<file path="src/rtl/clk_div_pkg.sv">
// Shared types and constants for the clk_div_ctrl clock divider.
package clk_div_pkg;

    typedef enum logic [1:0] {
        IDLE  = 2'd0,
        RUN   = 2'd1,
        DRAIN = 2'd2
    } state_t;

    localparam int DIV_W_DEF = 8;
    localparam int DIV_MIN   = 2;

endpackage

</file>
<file path="src/rtl/clk_div_cnt.sv">
// Period counter for clk_div_ctrl: counts 0..div-1, flags terminal count and
// whether the next count value falls in the high phase of clk_out.
module clk_div_cnt
    import clk_div_pkg::*;
#(
    parameter int DIV_W = DIV_W_DEF
) (
    input  logic             clk,
    input  logic             reset,
    input  logic             adv,
    input  logic [DIV_W-1:0] div,
    output logic             tc,
    output logic             hi_nxt
);

    logic [DIV_W-1:0] cnt_q;
    logic [DIV_W-1:0] cnt_d;
    logic [DIV_W-1:0] half;

    always_comb begin
        tc     = (cnt_q == div - DIV_W'(1));
        half   = (div >> 1) + {{(DIV_W-1){1'b0}}, div[0]};
        cnt_d  = adv ? (tc ? '0 : cnt_q + DIV_W'(1)) : cnt_q;
        // A new period always starts high, so the divisor latched at a wrap
        // never disagrees with this flag.
        hi_nxt = (cnt_d < half);
    end

    always_ff @(posedge clk or posedge reset) begin
        if (reset) begin
            cnt_q <= '0;
        end else begin
            cnt_q <= cnt_d;
        end
    end

endmodule

</file>
<file path="src/rtl/clk_div_ctrl.sv">
// Glitch-free programmable clock divider with run/drain FSM and divisor
// change handshake. Define CLK_DIV_ODD_EN to allow odd divisors.
module clk_div_ctrl
    import clk_div_pkg::*;
#(
    parameter int DIV_W   = DIV_W_DEF,
    parameter int DIV_RST = 2
) (
    input  logic             clk,
    input  logic             reset,
    input  logic             en,
    input  logic             div_req,
    input  logic [DIV_W-1:0] div_val,
    output logic             div_ack,
    output logic             clk_out,
    output logic             clk_en,
    output logic             busy
);

    state_t           state_q, state_d;
    logic [DIV_W-1:0] div_q, div_d;
    logic [DIV_W-1:0] pend_val_q, pend_val_d;
    logic             pend_q, pend_d;
    logic             ack_q, ack_d;
    logic             clk_out_q, clk_out_d;
    logic             clk_en_q, clk_en_d;
    logic             busy_q, busy_d;
    logic             adv, tc, hi_nxt;

    function automatic logic [DIV_W-1:0] norm_div(input logic [DIV_W-1:0] v);
        logic [DIV_W-1:0] r;
`ifdef CLK_DIV_ODD_EN
        r = v;
`else
        r = {v[DIV_W-1:1], 1'b0};
`endif
        if (r < DIV_W'(DIV_MIN)) r = DIV_W'(DIV_MIN);
        return r;
    endfunction

    assign adv = (state_q != IDLE);

    clk_div_cnt #(.DIV_W(DIV_W)) u_cnt (
        .clk    (clk),
        .reset  (reset),
        .adv    (adv),
        .div    (div_q),
        .tc     (tc),
        .hi_nxt (hi_nxt)
    );

    always_comb begin
        state_d    = state_q;
        div_d      = div_q;
        pend_d     = pend_q;
        pend_val_d = pend_val_q;
        ack_d      = 1'b0;

        case (state_q)
            IDLE:    if (en) state_d = RUN;
            RUN:     if (!en) state_d = tc ? IDLE : DRAIN;
            DRAIN:   if (en) state_d = RUN;
                     else if (tc) state_d = IDLE;
            default: state_d = IDLE;
        endcase

        if (state_q == IDLE) begin
            if (div_req) begin
                div_d  = norm_div(div_val);
                ack_d  = 1'b1;
                pend_d = 1'b0;
            end else if (pend_q) begin
                div_d  = norm_div(pend_val_q);
                ack_d  = 1'b1;
                pend_d = 1'b0;
            end
        end else begin
            // Only a value pending before this boundary may load; a request
            // landing on the boundary waits for the next one.
            if (tc && pend_q) begin
                div_d  = norm_div(pend_val_q);
                ack_d  = 1'b1;
                pend_d = 1'b0;
            end
            if (div_req) begin
                pend_val_d = div_val;
                pend_d     = 1'b1;
            end
        end

        clk_out_d = (state_d != IDLE) && hi_nxt;
        clk_en_d  = (state_d == RUN) && ((state_q == IDLE) || tc);
        busy_d    = (state_d != IDLE) || pend_d;
    end

    always_ff @(posedge clk or posedge reset) begin
        if (reset) begin
            state_q   <= IDLE;
            div_q     <= DIV_W'(DIV_RST);
            pend_q    <= 1'b0;
            ack_q     <= 1'b0;
            clk_out_q <= 1'b0;
            clk_en_q  <= 1'b0;
            busy_q    <= 1'b0;
        end else begin
            state_q   <= state_d;
            div_q     <= div_d;
            pend_q    <= pend_d;
            ack_q     <= ack_d;
            clk_out_q <= clk_out_d;
            clk_en_q  <= clk_en_d;
            busy_q    <= busy_d;
        end
    end

    always_ff @(posedge clk) begin
        pend_val_q <= pend_val_d;
    end

    assign div_ack = ack_q;
    assign clk_out = clk_out_q;
    assign clk_en  = clk_en_q;
    assign busy    = busy_q;

endmodule

</file>
<file path="config.mk">
export PLATFORM = asap7
export DESIGN_NAME = clk_div_ctrl
export DESIGN_NICKNAME = d
export VERILOG_FILES = /design/src/rtl/clk_div_pkg.sv /design/src/rtl/clk_div_cnt.sv /design/src/rtl/clk_div_ctrl.sv
export SDC_FILE = /design/constraint.sdc
export NUM_CORES = 1
export LEC_CHECK = 0
export ABC_AREA = 1
export BUFFER_PORTS_ARGS = -buffer_cell BUFx2_ASAP7_75t_R
export CORE_ASPECT_RATIO = 0.9
export CORE_MARGIN = 3
export CORE_UTILIZATION = 48
export CORNER = TC
export CTS_CLUSTER_DIAMETER = 50
export DETAILED_ROUTE_END_ITERATION = 10
export PLACE_DENSITY = 0.68
export SETUP_SLACK_MARGIN = 40.0
export SYNTH_ARGS = -nofsm -noshare
export SYNTH_HDL_FRONTEND = slang
export SYNTH_SLANG_ARGS = --single-unit
</file>
<file path="constraint.sdc">
# times in ps, capacitances in fF
create_clock -name clk -period 490 [get_ports clk]
set_clock_uncertainty 10 [all_clocks]
set_input_delay 98 -clock clk [delete_from_list [all_inputs] [get_ports clk]]
set_output_delay 98 -clock clk [all_outputs]
set_load 0.5 [all_outputs]
</file>
=== Word-level counts from Yosys, hierarchy flattened ===
Cells that the tools add are included.

* Register bits after elaboration: 31
* Output and inout bits: 4

* Equality and inequality tests: 5
* Muxes and demuxes: 21
* Bitwise gates (word level): 1
* Reduce and logical (&&, ||, !) cells: 11
* Add/subtract/negate cells: 3
* Order comparisons: 3

{| class="wikitable"
|+ Operator list
! operator !! number
|-
| $mux W8 || 8
|-
| $lt A8 B2 Y1 const B || 2
|-
| $mux W2 || 5
|-
| $add A7 B1 Y8 || 1
|-
| $add A8 B1 Y8 const B || 1
|-
| $eq A8 B8 Y1 || 1
|-
| $lt A8 B8 Y1 || 1
|-
| $sub A8 B1 Y8 const B || 1
|-
| $mux W1 || 7
|-
| $pmux W2 S3 || 1
|-
| $reduce_bool A2 Y1 || 3
|-
| $eq A2 B1 Y1 const B || 2
|-
| $reduce_and A2 Y1 || 2
|-
| $logic_and A1 B1 Y1 || 3
|-
| $ne A3 B3 Y1 const B || 1
|-
| $eq A2 B2 Y1 const B || 1
|-
| $logic_not A2 Y1 || 1
|-
| $logic_or A1 B1 Y1 || 2
|-
| $not A1 Y1 || 1
|}

=== Depth between registers and ports, before layout ===
Gate-level depths: netlist of run 1.

* Depth after elaboration: 7
* Depth in mapped cells: 14
* Mapped depth without buffers: 13

=== Cells and area by module ===
From an unflattened synthesis of run 1, not the netlist that was laid out.

* Cell total of the unflattened synthesis: 255
* Area total of the unflattened synthesis: 32.907 sq um

{| class="wikitable"
|+ Modules (own cells, without submodules)
! module !! cells an instance !! area each (sq um) !! sequential area each (sq um) !! instances
|-
| clk_div_cnt || 145 || 17.379 || 3.033 || 1
|-
| clk_div_ctrl || 110 || 15.528 || 7.348 || 1
|}

=== Least setup slack after synthesis of run 1 ===
OpenSTA, ideal clock, no wires.

* Path kind: register -> register
* From: register div_q[1]
* To: register clk_out_q (netlist: clk_out)
* Stages on the path, launching flop included: 15
* Buffers on the path: 1
* Clock period less this slack: 363.4 ps
* Data arrival time: 330.4 ps
* Slack: 126.6 ps
* Cell sequence: DFFASRHQNx1 BUFx12f NAND2x2 NOR2x2 INVx2 NAND2x1 XOR2x2 NAND3x2 NOR2x2 NAND2x2 NAND2x1 OAI21x1 NOR2x1 OAI21x1 AOI21x1

* Cells in the longest elaborated chain, start to end: 7
* Elaborated cells between the ends (all ways): 13
* Those cells by class: 2 x add/sub; 1 x order compare; 1 x eq/ne; 7 x mux; 2 x reduce/logical

{| class="wikitable"
|+ Ends and longest elaborated chain
! what !! line !! source
|-
| from (decl) || clk_div_ctrl.sv:21 || <nowiki>logic [DIV_W-1:0] div_q, div_d;</nowiki>
|-
| from (signal assigned) || clk_div_ctrl.sv:99 || <nowiki>div_q <= DIV_W'(DIV_RST);</nowiki>
|-
| from (signal assigned) || clk_div_ctrl.sv:107 || <nowiki>div_q <= div_d;</nowiki>
|-
| parallel branches: the longest is 6 deep, another holds $sub A8 B1 Y8 || -- ||
|-
| $logic_and A1 B1 Y1 (*) || clk_div_ctrl.sv:91 || <nowiki>clk_out_d = (state_d != IDLE) && hi_nxt;</nowiki>
|-
| net clk_out_d || clk_div_ctrl.sv:25 || <nowiki>logic clk_out_q, clk_out_d;</nowiki>
|-
| to (signal assigned) || clk_div_ctrl.sv:110 || <nowiki>clk_out_q <= clk_out_d;</nowiki>
|-
| to (decl) || clk_div_ctrl.sv:25 ||
|}

Mark *: on every way through the listed nets, which the timed path passes.
A chain may end at the register's enable or synchronous reset.

=== Final worst setup path of run 1 ===
* From: register div_q[2]
* To: register clk_out_q (netlist: clk_out)

Same word-level chain as after synthesis.

==> results of run 1 <==
[power groups by stage]
stage / Clock [mW] / Sequential [mW] / Combinational, mW
final: 0.0544 / 0.131 / 0.239
after floorplan: 0 / 0.123 / 0.242
after global routing: 0.0575 / 0.133 / 0.254
after CTS: 0.0550 / 0.131 / 0.242
after detailed placement: 0 / 0.133 / 0.241
after global placement: 0 / 0.133 / 0.239
[worst max-delay path, stage by stage, from the launching register on]
cell and delay, ps:
DFFASRHQNx1 95, NAND2x2 44, NOR2x2 23, NAND2x1 21, OAI21x1 20, OAI21x1 12
OAI21x1 17, NOR2x2 29, NAND2x2 20, NAND2x1 28, OAI21x1 17, NOR2x1 15
OAI21x1 13, AOI21x1 13
[state kept, by name, summed over array words and instances, names as in the netlist]
register,count
div_q,7
clk_en,1
div_ack,1
busy,1
pend_q,1
clk_out,1
u_cnt.cnt_q,8
pend_val_q,7
state_q,2
[worst min-delay path by stage]
stage	endpoint	slack [ps]
2_1_floorplan	pend_val_q[1]$_DFFE_PP_	59
3_3_place_gp	pend_val_q[3]$_DFFE_PP_	62
3_5_place_dp	pend_val_q[2]$_DFFE_PP_	63
5_1_grt	state_q[1]$_DFF_PP0_	48
6_report	state_q[1]$_DFF_PP0_	53
4_1_cts	state_q[1]$_DFF_PP0_	51
[cells by family (layout without fill, tap and decap cells)]
kind of cell | count (synthesis) | after routing | synth area share [%]
AOI/OAI and AO/OA | 54 | 54 | 20.02
xor gates and xnor gates | 14 | 14 | 7.927
buffers and inverters | 44 | 63 | 9.045
DFF | 29 | 29 | 36.18
other | 1 | 22 | 0.1524
and+or+nand+nor | 76 | 76 | 26.68
[cells in the mapped netlist]
master	instances
BUFx3	1
AND3x1	7
BUFx12f	2
NAND2x2	3
AOI22x1	1
XOR2x2	10
OR5x1	2
TIEHIx1	1
OR2x4	1
AOI21x1	14
NAND3x1	2
AOI211x1	1
DFFASRHQNx1	22
BUFx2	2
OA21x2	4
NOR3x1	3
NAND2x1	16
OR2x2	3
BUFx6f	1
INVx1	36
DFFHQNx1	7
NOR2x2	3
AND2x2	13
INVx2	2
OAI21x1	14
NAND3x2	1
AO21x1	20
XOR2x1	2
OR3x1	1
XNOR2x2	2
NOR2x1	21
[placed cells by master (no fill, tap or decap), types with 13 or more instances in the layout]
master       Yosys  final
TIEHIx1          1     22
DFFASRHQNx1     22     22
NAND2x1         16     16
AO21x1          20     20
OAI21x1         14     14
BUFx2            2     19
AND2x2          13     13
NOR2x1          21     21
INVx1           36     36
AOI21x1         14     14
[final cells by class]
| class | count | area share [%] |
|---|---|---|
| Tie cell | 22 | 2.973 |
| Clock inverter | 1 | 0.2703 |
| Inverter | 38 | 5.225 |
| Tap cell | 52 | 4.685 |
| Multi-Input combinational cell | 144 | 48.42 |
| Timing Repair Buffer | 17 | 3.964 |
| Clock buffer | 7 | 2.387 |
| Sequential cell | 29 | 32.07 |
[metal layers]
metal  GRT usage, %  up-vias  routed length (um)
M7                0        -                   0
M6                0        0                   0
M5           0.8885        0                  10
M4            1.865       14                  49
M3            5.744       53                 211
M2            6.518      918                 165
M1                -      736                   -
==> results.sh, run 1 <==
export IMPL_post_dp_cell_area_um2=31.51
export IMPL_hold_violations=0
export IMPL_instances_no_fill=310
export IMPL_reg2regPathDepth=13
export IMPL_dp_hpwl_um=368.7
export IMPL_clkLatencyLatePin_ps=51
export IMPL_die_w_um=14.15
export IMPL_finalCriticalPeriod_ps=402.3
export IMPL_syn_cell_area_um2=28.69
export IMPL_fin_nets=269
export IMPL_pwr_share_seq_pct=30.8
export IMPL_swShare_pct=44.23
export IMPL_holdCritStartpoint="en"
export IMPL_synth_cell_type_count=31
export IMPL_cts_buffers=5
export IMPL_startpoint="div_q[2]$_DFFE_PP0P_"
export IMPL_drtIter0Drc=109
export IMPL_ys_warn_count=1
export IMPL_worst_setup_path_type="register to register"
export IMPL_yosysSeqAreaShare_pct=36.18
export IMPL_tightest_slew_ps=110.1
export IMPL_min_path_cells=3
export IMPL_port_buffers=14
export IMPL_rsz0062_at_grt="false"
export IMPL_worst_slack_ps=87.75
export IMPL_crit_end="clk_out$_DFF_PP0_"
export IMPL_grt_max_degree=23
export IMPL_syn_inst=218
export IMPL_die_area_um2=188.7
export IMPL_powerDensity_mw_per_mm2=13100
export IMPL_ys_ff_latch=29
export IMPL_p_leak_nw=20.95
export IMPL_drc_errors=0
export IMPL_fin_setup_tns_ps=0
export IMPL_p_clk_share_pct=12.8
export IMPL_rr_startpoint="div_q[2]$_DFFE_PP0P_"
export IMPL_holdBufCountCts=0
export IMPL_via_per_inst=5.552
export IMPL_timing_rr_end="clk_out$_DFF_PP0_"
export IMPL_cts_max_level=2
export IMPL_clockBufferDepth=2
export IMPL_final_util_pct=56.92
export IMPL_grt_pass1_vias=1588
export IMPL_cp_max_fo=7
export IMPL_endpoint_kind="register"
export IMPL_grt_pass1_wl_um=745
export IMPL_fill_cells=334
export IMPL_core_rowCount=26
export IMPL_design_area_um2=32.37
export IMPL_maxSlewHeadroom_pct=65.61
export IMPL_fp_dieH_um=13.33
export IMPL_start_kind="register"
export IMPL_antenna_left=0
export IMPL_drive_gt1_share_pct=25.97
export IMPL_max_freq_ghz=2.486
export IMPL_gp_congestion=0.5146
export IMPL_dp_cells=302
export IMPL_syn_avg_cell_area_um2=0.1316
export IMPL_gr_usage_all_layers_pct=3.072
export IMPL_n_antenna_cell=0
export IMPL_status="finished, final reports clean"
export IMPL_fin_crit_sh_pct=82.09
export IMPL_drv_slew=0
export IMPL_p_total_mw=0.4240
export IMPL_r2r_setup_slack_ps=88
export IMPL_hp_class="primary input to register"
export IMPL_vias=1721
export IMPL_synth_top_area_share_pct=29.07
export IMPL_root_buffer="BUFx2"
export IMPL_multi_input_area_um2=15.67
export IMPL_switchingPower_mw=0.1875
export IMPL_cts_resized=0
export IMPL_first_pass_iters=2
export IMPL_comb_power_share_pct=56.3
export IMPL_holdWs_ps=53.35
export IMPL_initial_core_util_pct=50.46
export IMPL_ios=16
export IMPL_arrival_ps=425
export IMPL_synthToLayoutAreaGrowth_pct=12.81
export IMPL_max_cap_violations=0
export IMPL_peakVddDrop_mv=2.234
export IMPL_cts_tree="built"
export IMPL_yosys_top_cells_area="DFFASRHQNx1 29%, DFFHQNx1 7.1%, NOR2x1 6.4%"
export IMPL_wl_per_cell_um=1.410
export IMPL_p_int_mw=0.2364
export IMPL_globalRoute_totalOverflow=0
export IMPL_synth_top_area_cell="DFFASRHQNx1"
export IMPL_dp_worst_setup_slack_ps=87.19
export IMPL_clock_sinks=29
export IMPL_clkTransAtPathRegs_ps=31
export IMPL_ff_latch_area_um2=10.38
export IMPL_cp_data_required_time_ps=513
export IMPL_finalSetupViolations=0
export IMPL_drt_total_wl_um=437
export IMPL_core_um2=56.86
export IMPL_cts_setup_buffers=0
Note: power is estimated with default switching activity, not from simulation.
==> inputs of run 2 (changes only) <==
==> constraint.sdc (replaced) <==
# times in ps, capacitances in fF
create_clock -name clk -period 400 [get_ports clk]
set_clock_uncertainty 10 [all_clocks]
set_input_delay 80 -clock clk [delete_from_list [all_inputs] [get_ports clk]]
set_output_delay 80 -clock clk [all_outputs]
set_load 0.5 [all_outputs]
==> run 2 against run 1 <==
Critical path depth stayed put. Worst hold slack worse by 18 ps. Register-to-register slack lost 52 ps. Largest cell class unchanged. Largest power group unchanged. Highest routed layer unchanged.
==> results.sh, run 2 (synthesis results as in run 1) <==
export IMPL_wl_m3_um=222
export IMPL_largest_reg_flops=8
export IMPL_globalRoute_totalOverflow=0
export IMPL_clock_sinks=29
export IMPL_largest_register="u_cnt.cnt_q"
export IMPL_cts_tree="built"
export IMPL_holdBufCountCts=0
export IMPL_cpPeakStageDelay_ps=82
export IMPL_cp_data_required_time_ps=422
export IMPL_drv_slew=0
export IMPL_initial_core_util_pct=50.46
export IMPL_hold_violations=0
export IMPL_finalSetupViolations=0
export IMPL_max_freq_ghz=2.745
export IMPL_grt_pass1_wl_um=771
export IMPL_cts_max_level=2
export IMPL_core_um2=56.86
export IMPL_dp_hpwl_um=374.9
export IMPL_n_antenna_cell=0
export IMPL_endpoint_kind="register"
export IMPL_clockBufferDepth=2
export IMPL_drt_total_wl_um=449
export IMPL_port_buffers=14
export IMPL_first_pass_iters=4
export IMPL_wl_per_cell_um=1.399
export IMPL_grt_max_degree=23
export IMPL_powerDensity_mw_per_mm2=16150
export IMPL_cp_max_fo=7
export IMPL_via_per_inst=5.688
export IMPL_cts_buffers=5
export IMPL_holdWs_ps=35.81
export IMPL_final_cell_mix="36 x INVx1, 22 x DFFASRHQNx1, 22 x TIEHIx1, 21 x NOR2x1"
export IMPL_drive_gt1_share_pct=29.74
export IMPL_die_area_um2=188.7
export IMPL_worst_slack_ps=35.73
export IMPL_final_util_pct=59.03
export IMPL_fill_cells=344
export IMPL_hp_class="primary input to register"
export IMPL_clkTransAtPathRegs_ps=29
export IMPL_gp_congestion=0.5173
export IMPL_crit_top_cell="NAND2x2"
export IMPL_p_total_mw=0.5420
export IMPL_min_path_cells=3
export IMPL_finalCriticalPeriod_ps=364.3
export IMPL_status="finished, final reports clean"
export IMPL_largestRegisters="u_cnt.cnt_q: 8 flops, div_q: 7 flops, pend_val_q: 7 flops"
export IMPL_root_buffer="BUFx2"
export IMPL_cpLargestDelayFamily="simple AND/OR/NAND/NOR gates"
export IMPL_arrival_ps=386
export IMPL_reg2regPathDepth=13
export IMPL_rsz0062_at_grt="true"
export IMPL_final_common_cell="INVx1"
export IMPL_synthToLayoutAreaGrowth_pct=16.97
export IMPL_die_w_um=14.15
export IMPL_peakVddDrop_mv=3.385
export IMPL_path_depth=13
export IMPL_drc_errors=0
export IMPL_cp_num_buf_inv=1
export IMPL_dp_worst_setup_slack_ps=25.17
export IMPL_fin_nets=280
export IMPL_fp_dieH_um=13.33
export IMPL_tightest_slew_ps=67.01
export IMPL_core_rowCount=26
export IMPL_r2r_setup_slack_ps=36
export IMPL_grt_pass1_vias=1751
export IMPL_clkLatencyLatePin_ps=50
export IMPL_ios=16
export IMPL_m2_length_um=167
export IMPL_worstPathCellList="NAND2x2 > INVx1 > AOI21x1 > OAI21x1 > NAND2x1 > NAND3x2 > NOR2x2 > NAND2x2 > NAND2x2 > NOR2x1 > OAI21x1 > NOR2x1 > AOI21x1"
export IMPL_max_cap_violations=0
export IMPL_maxSlewHeadroom_pct=79.06
export IMPL_fin_crit_sh_pct=91.07
export IMPL_antenna_left=0
export IMPL_wl_m4_um=45
export IMPL_vias=1826
export IMPL_slowest_stage="DFFASRHQNx1"
export IMPL_start_kind="register"
export IMPL_fin_setup_tns_ps=0
export IMPL_p_leak_nw=22.70
export IMPL_gr_usage_all_layers_pct=3.123
export IMPL_worst_setup_path_type="register to register"
export IMPL_drtIter0Drc=40
## run 2: cell types whose count changed in the layout (fill, tap and decap cells not counted), moves of 2 or more
cell and change:
NAND2x1 -2, BUFx3 +9, NAND2x2 +2, BUFx6f +2
## run 2: worst paths after layout
path / startpoint / to
max in group asynchronous: reset / div_q[1]$_DFFE_PP1P_
min in group asynchronous: reset / busy$_DFF_PP0_
worst min register to register: pend_val_q[1]$_DFFE_PP_ / pend_val_q[1]$_DFFE_PP_
worst max register to register: div_q[3]$_DFFE_PP0P_ / clk_out$_DFF_PP0_
worst max-delay path: div_q[3]$_DFFE_PP0P_ / clk_out$_DFF_PP0_
worst min-delay path: en / state_q[1]$_DFF_PP0_
## run 2: repair_timing
action | 4_1_cts | 5_1_grt
setup buffers | 6 | 0
cloned | 0 | 0
resized for setup | 2 | 0
pin swaps | 2 | 1
endpoints found under the setup margin | 8 | 9
## run 2: worst reg2reg max path, delay by kind of cell, from the launching register on
kind / cells / stage delay (ps)
simple gates: 8 / 176
flops: 1 / 82
compound gates: 4 / 57
buf+inv: 1 / 21
## run 2: through the flow
stage | cells | instance area, um^2
floorplan | 239 | 29.73
global placement | 307 | 32.06
detailed placement | 307 | 32.06
CTS | 321 | 33.56
global route | 321 | 33.56
finish | 321 | 33.56
## run 2: final cells by class
class,count,area [um^2],area share [%]
Multi-Input combinational cell,144,15.79,47.05
Sequential cell,29,10.38,30.93
Timing Repair Buffer,28,2.362,7.037
Inverter,38,1.706,5.083
Tap cell,52,1.516,4.518
Tie cell,22,0.9623,2.867
Clock buffer,8,0.8456,2.520
## run 2: where the power goes
group	internal (mW)	leakage, nW	switching [mW]
registers	0.121	5.35	0.0313
logic	0.152	16.3	0.172
clock network	0.0359	1.02	0.0298
## run 2: layer usage
layer	part of all wire, %	track usage, %	up-vias
M7	0	0	-
M6	0	0	0
M5	3.1	0.9731	0
M4	10	1.823	12
M3	49	6.139	54
M2	37	6.282	1001
M1	-	-	759
==> inputs of run 3 (changes only) <==
--- a/config.mk
+++ b/config.mk
@@ -13,7 +13,7 @@
 export CORNER = TC
 export CTS_CLUSTER_DIAMETER = 50
 export DETAILED_ROUTE_END_ITERATION = 10
-export PLACE_DENSITY = 0.68
+export PLACE_DENSITY_LB_ADDON = 0.3
 export SETUP_SLACK_MARGIN = 40.0
 export SYNTH_ARGS = -nofsm -noshare
 export SYNTH_HDL_FRONTEND = slang
==> run 3 against run 2 <==
Via count decreased by 2.2%. Fmax is 0.44% lower. Design area increased by 0.78%. First-iteration DRC count is 48% higher. Largest cell class unchanged.
==> results.sh, run 3 (synthesis results as in run 1) <==
export IMPL_status="finished, final reports clean"
export IMPL_cpPeakStageDelay_ps=82
export IMPL_vias=1785
export IMPL_core_um2=56.86
export IMPL_peakVddDrop_mv=3.085
export IMPL_drtIter0Drc=59
export IMPL_clkLatencyLatePin_ps=50
export IMPL_arrival_ps=389
export IMPL_fin_crit_sh_pct=91.47
export IMPL_drc_errors=0
export IMPL_cp_max_fo=7
export IMPL_fin_setup_tns_ps=0
export IMPL_ios=16
export IMPL_cts_buffers=5
export IMPL_cp_num_buf_inv=2
export IMPL_largestRegisters="u_cnt.cnt_q: 8 flops, div_q: 7 flops, pend_val_q: 7 flops"
export IMPL_rsz0062_at_grt="true"
export IMPL_m3_usage_pct=6.203
export IMPL_post_dp_cell_area_um2=31.80
export IMPL_grt_pass1_vias=1747
export IMPL_p_leak_nw=23.08
export IMPL_comb_power_share_pct=60.6
export IMPL_initial_core_util_pct=50.46
export IMPL_cpLargestDelayFamily="simple AND/OR/NAND/NOR gates"
export IMPL_port_buffers=14
export IMPL_max_cap_violations=0
export IMPL_worst_setup_path_type="register to register"
export IMPL_start_kind="register"
export IMPL_drv_slew=0
export IMPL_clkTransAtPathRegs_ps=29
export IMPL_powerDensity_mw_per_mm2=16310
export IMPL_fill_cells=325
export IMPL_min_path_cells=3
export IMPL_final_util_pct=59.49
export IMPL_clockBufferDepth=2
export IMPL_finalCriticalPeriod_ps=365.9
export IMPL_r2r_setup_slack_ps=34
export IMPL_p_int_mw=0.3138
export IMPL_die_area_um2=188.7
export IMPL_die_w_um=14.15
export IMPL_core_rowCount=26
export IMPL_n_antenna_cell=0
export IMPL_final_common_cell="INVx1"
export IMPL_drt_total_wl_um=460
export IMPL_gr_usage_all_layers_pct=3.141
export IMPL_grt_max_degree=23
export IMPL_dp_hpwl_um=371.2
export IMPL_wl_per_cell_um=1.424
export IMPL_worst_slack_ps=34.11
export IMPL_switchingPower_mw=0.2379
export IMPL_synthToLayoutAreaGrowth_pct=17.89
export IMPL_pwr_share_seq_pct=28.0
export IMPL_fin_nets=282
export IMPL_endpoint_kind="register"
export IMPL_p_clk_share_pct=11.3
export IMPL_top_usage_layer="M2"
export IMPL_fp_dieH_um=13.33
export IMPL_cts_max_level=2
export IMPL_worstPathCellList="BUFx3 > AOI21x1 > INVx1 > NAND3x1 > NAND2x1 > NOR2x1 > NAND3x2 > NOR2x2 > NAND2x2 > NAND2x2 > OAI21x1 > NOR2x1 > OAI21x1 > AOI21x1"
export IMPL_swShare_pct=43.12
export IMPL_grt_pass1_wl_um=777
export IMPL_hp_class="primary input to register"
export IMPL_clock_sinks=29
export IMPL_cp_data_required_time_ps=423
export IMPL_path_depth=14
export IMPL_largest_register="u_cnt.cnt_q"
export IMPL_largest_reg_flops=8
export IMPL_globalRoute_totalOverflow=0
export IMPL_gp_congestion=0.5245
export IMPL_drive_gt1_share_pct=30.63
export IMPL_design_area_um2=33.83
export IMPL_tightest_slew_ps=184.4
export IMPL_maxSlewHeadroom_pct=42.38
export IMPL_dp_worst_setup_slack_ps=12.40
export IMPL_final_cell_mix="35 x INVx1, 22 x DFFASRHQNx1, 22 x TIEHIx1, 21 x NOR2x1, 20 x AO21x1"
export IMPL_holdBufCountCts=0
export IMPL_m2_usage_pct=6.360
export IMPL_finalSetupViolations=0
export IMPL_antenna_left=0
export IMPL_max_freq_ghz=2.733
export IMPL_via_per_inst=5.526
export IMPL_slowest_stage="DFFASRHQNx1"
export IMPL_reg2regPathDepth=14
export IMPL_root_buffer="BUFx2"
export IMPL_first_pass_iters=4
export IMPL_use_m4_pct=1.865
export IMPL_hold_violations=0
export IMPL_cts_tree="built"
run 3: cell types whose count changed in the layout (fill, tap and decap cells not counted), sizes merged:
cell and change:
BUF +2
run 3: tightest hold or removal path: cells and delay by family:
family / cells / cell delay [ps]
simple gates: 1 / 14
buf+inv: 2 / 20
run 3: through the flow:
step	power, mW	hold slack, ps	std cells
after floorplan	0.4481	59.27	239
after global placement	0.4601	61.95	304
after detailed placement	0.4636	62.07	304
after CTS	0.5505	34.51	322
after global routing	0.5764	33.47	323
final	0.5517	35.53	323
run 3: power by group through the flow:
| stage | Combinational (mW) | Sequential, mW | Clock [mW] |
|---|---|---|---|
| CTS | 0.332 | 0.155 | 0.0634 |
| detailed placement | 0.305 | 0.159 | 0 |
| global route | 0.353 | 0.157 | 0.0667 |
| floorplan | 0.298 | 0.150 | 0 |
| global placement | 0.302 | 0.159 | 0 |
| finish | 0.334 | 0.155 | 0.0626 |
run 3: per-layer routing:
layer | share of wire (%) | vias up | wire length, um
M1 | - | 762 | -
M2 | 37 | 957 | 170
M3 | 50 | 52 | 231
M4 | 10 | 14 | 47
M5 | 2.2 | 0 | 10
M6 | 0 | 0 | 0
M7 | 0 | - | 0
run 3: path summary, 6_finish.rpt:
check	startpoint	end
worst min-delay path	en	state_q[1]$_DFF_PP0_
worst min register to register	pend_q$_DFF_PP0_	pend_q$_DFF_PP0_
worst max-delay path	div_q[3]$_DFFE_PP0P_	clk_out$_DFF_PP0_
max in group asynchronous	reset	div_q[1]$_DFFE_PP1P_
min in group asynchronous	reset	div_ack$_DFF_PP0_
worst max register to register	div_q[3]$_DFFE_PP0P_	clk_out$_DFF_PP0_
run 3: layout make-up:
type | count | area [um^2] | share of cell area [%]
multi-input combinational | 144 | 15.79 | 46.68
timing repair buffer | 30 | 2.654 | 7.845
inverter | 38 | 1.720 | 5.086
tie | 22 | 0.9623 | 2.845
sequential | 29 | 10.38 | 30.69
clock buffer | 8 | 0.8019 | 2.371
tap | 52 | 1.516 | 4.483
run 3: repair_timing:
| action | CTS | global route |
|---|---|---|
| setup buffers | 10 | 1 |
| cloned | 0 | 0 |
| pin swaps | 4 | 1 |
| setup endpoints to repair | 9 | 11 |
| resized for setup | 2 | 2 |
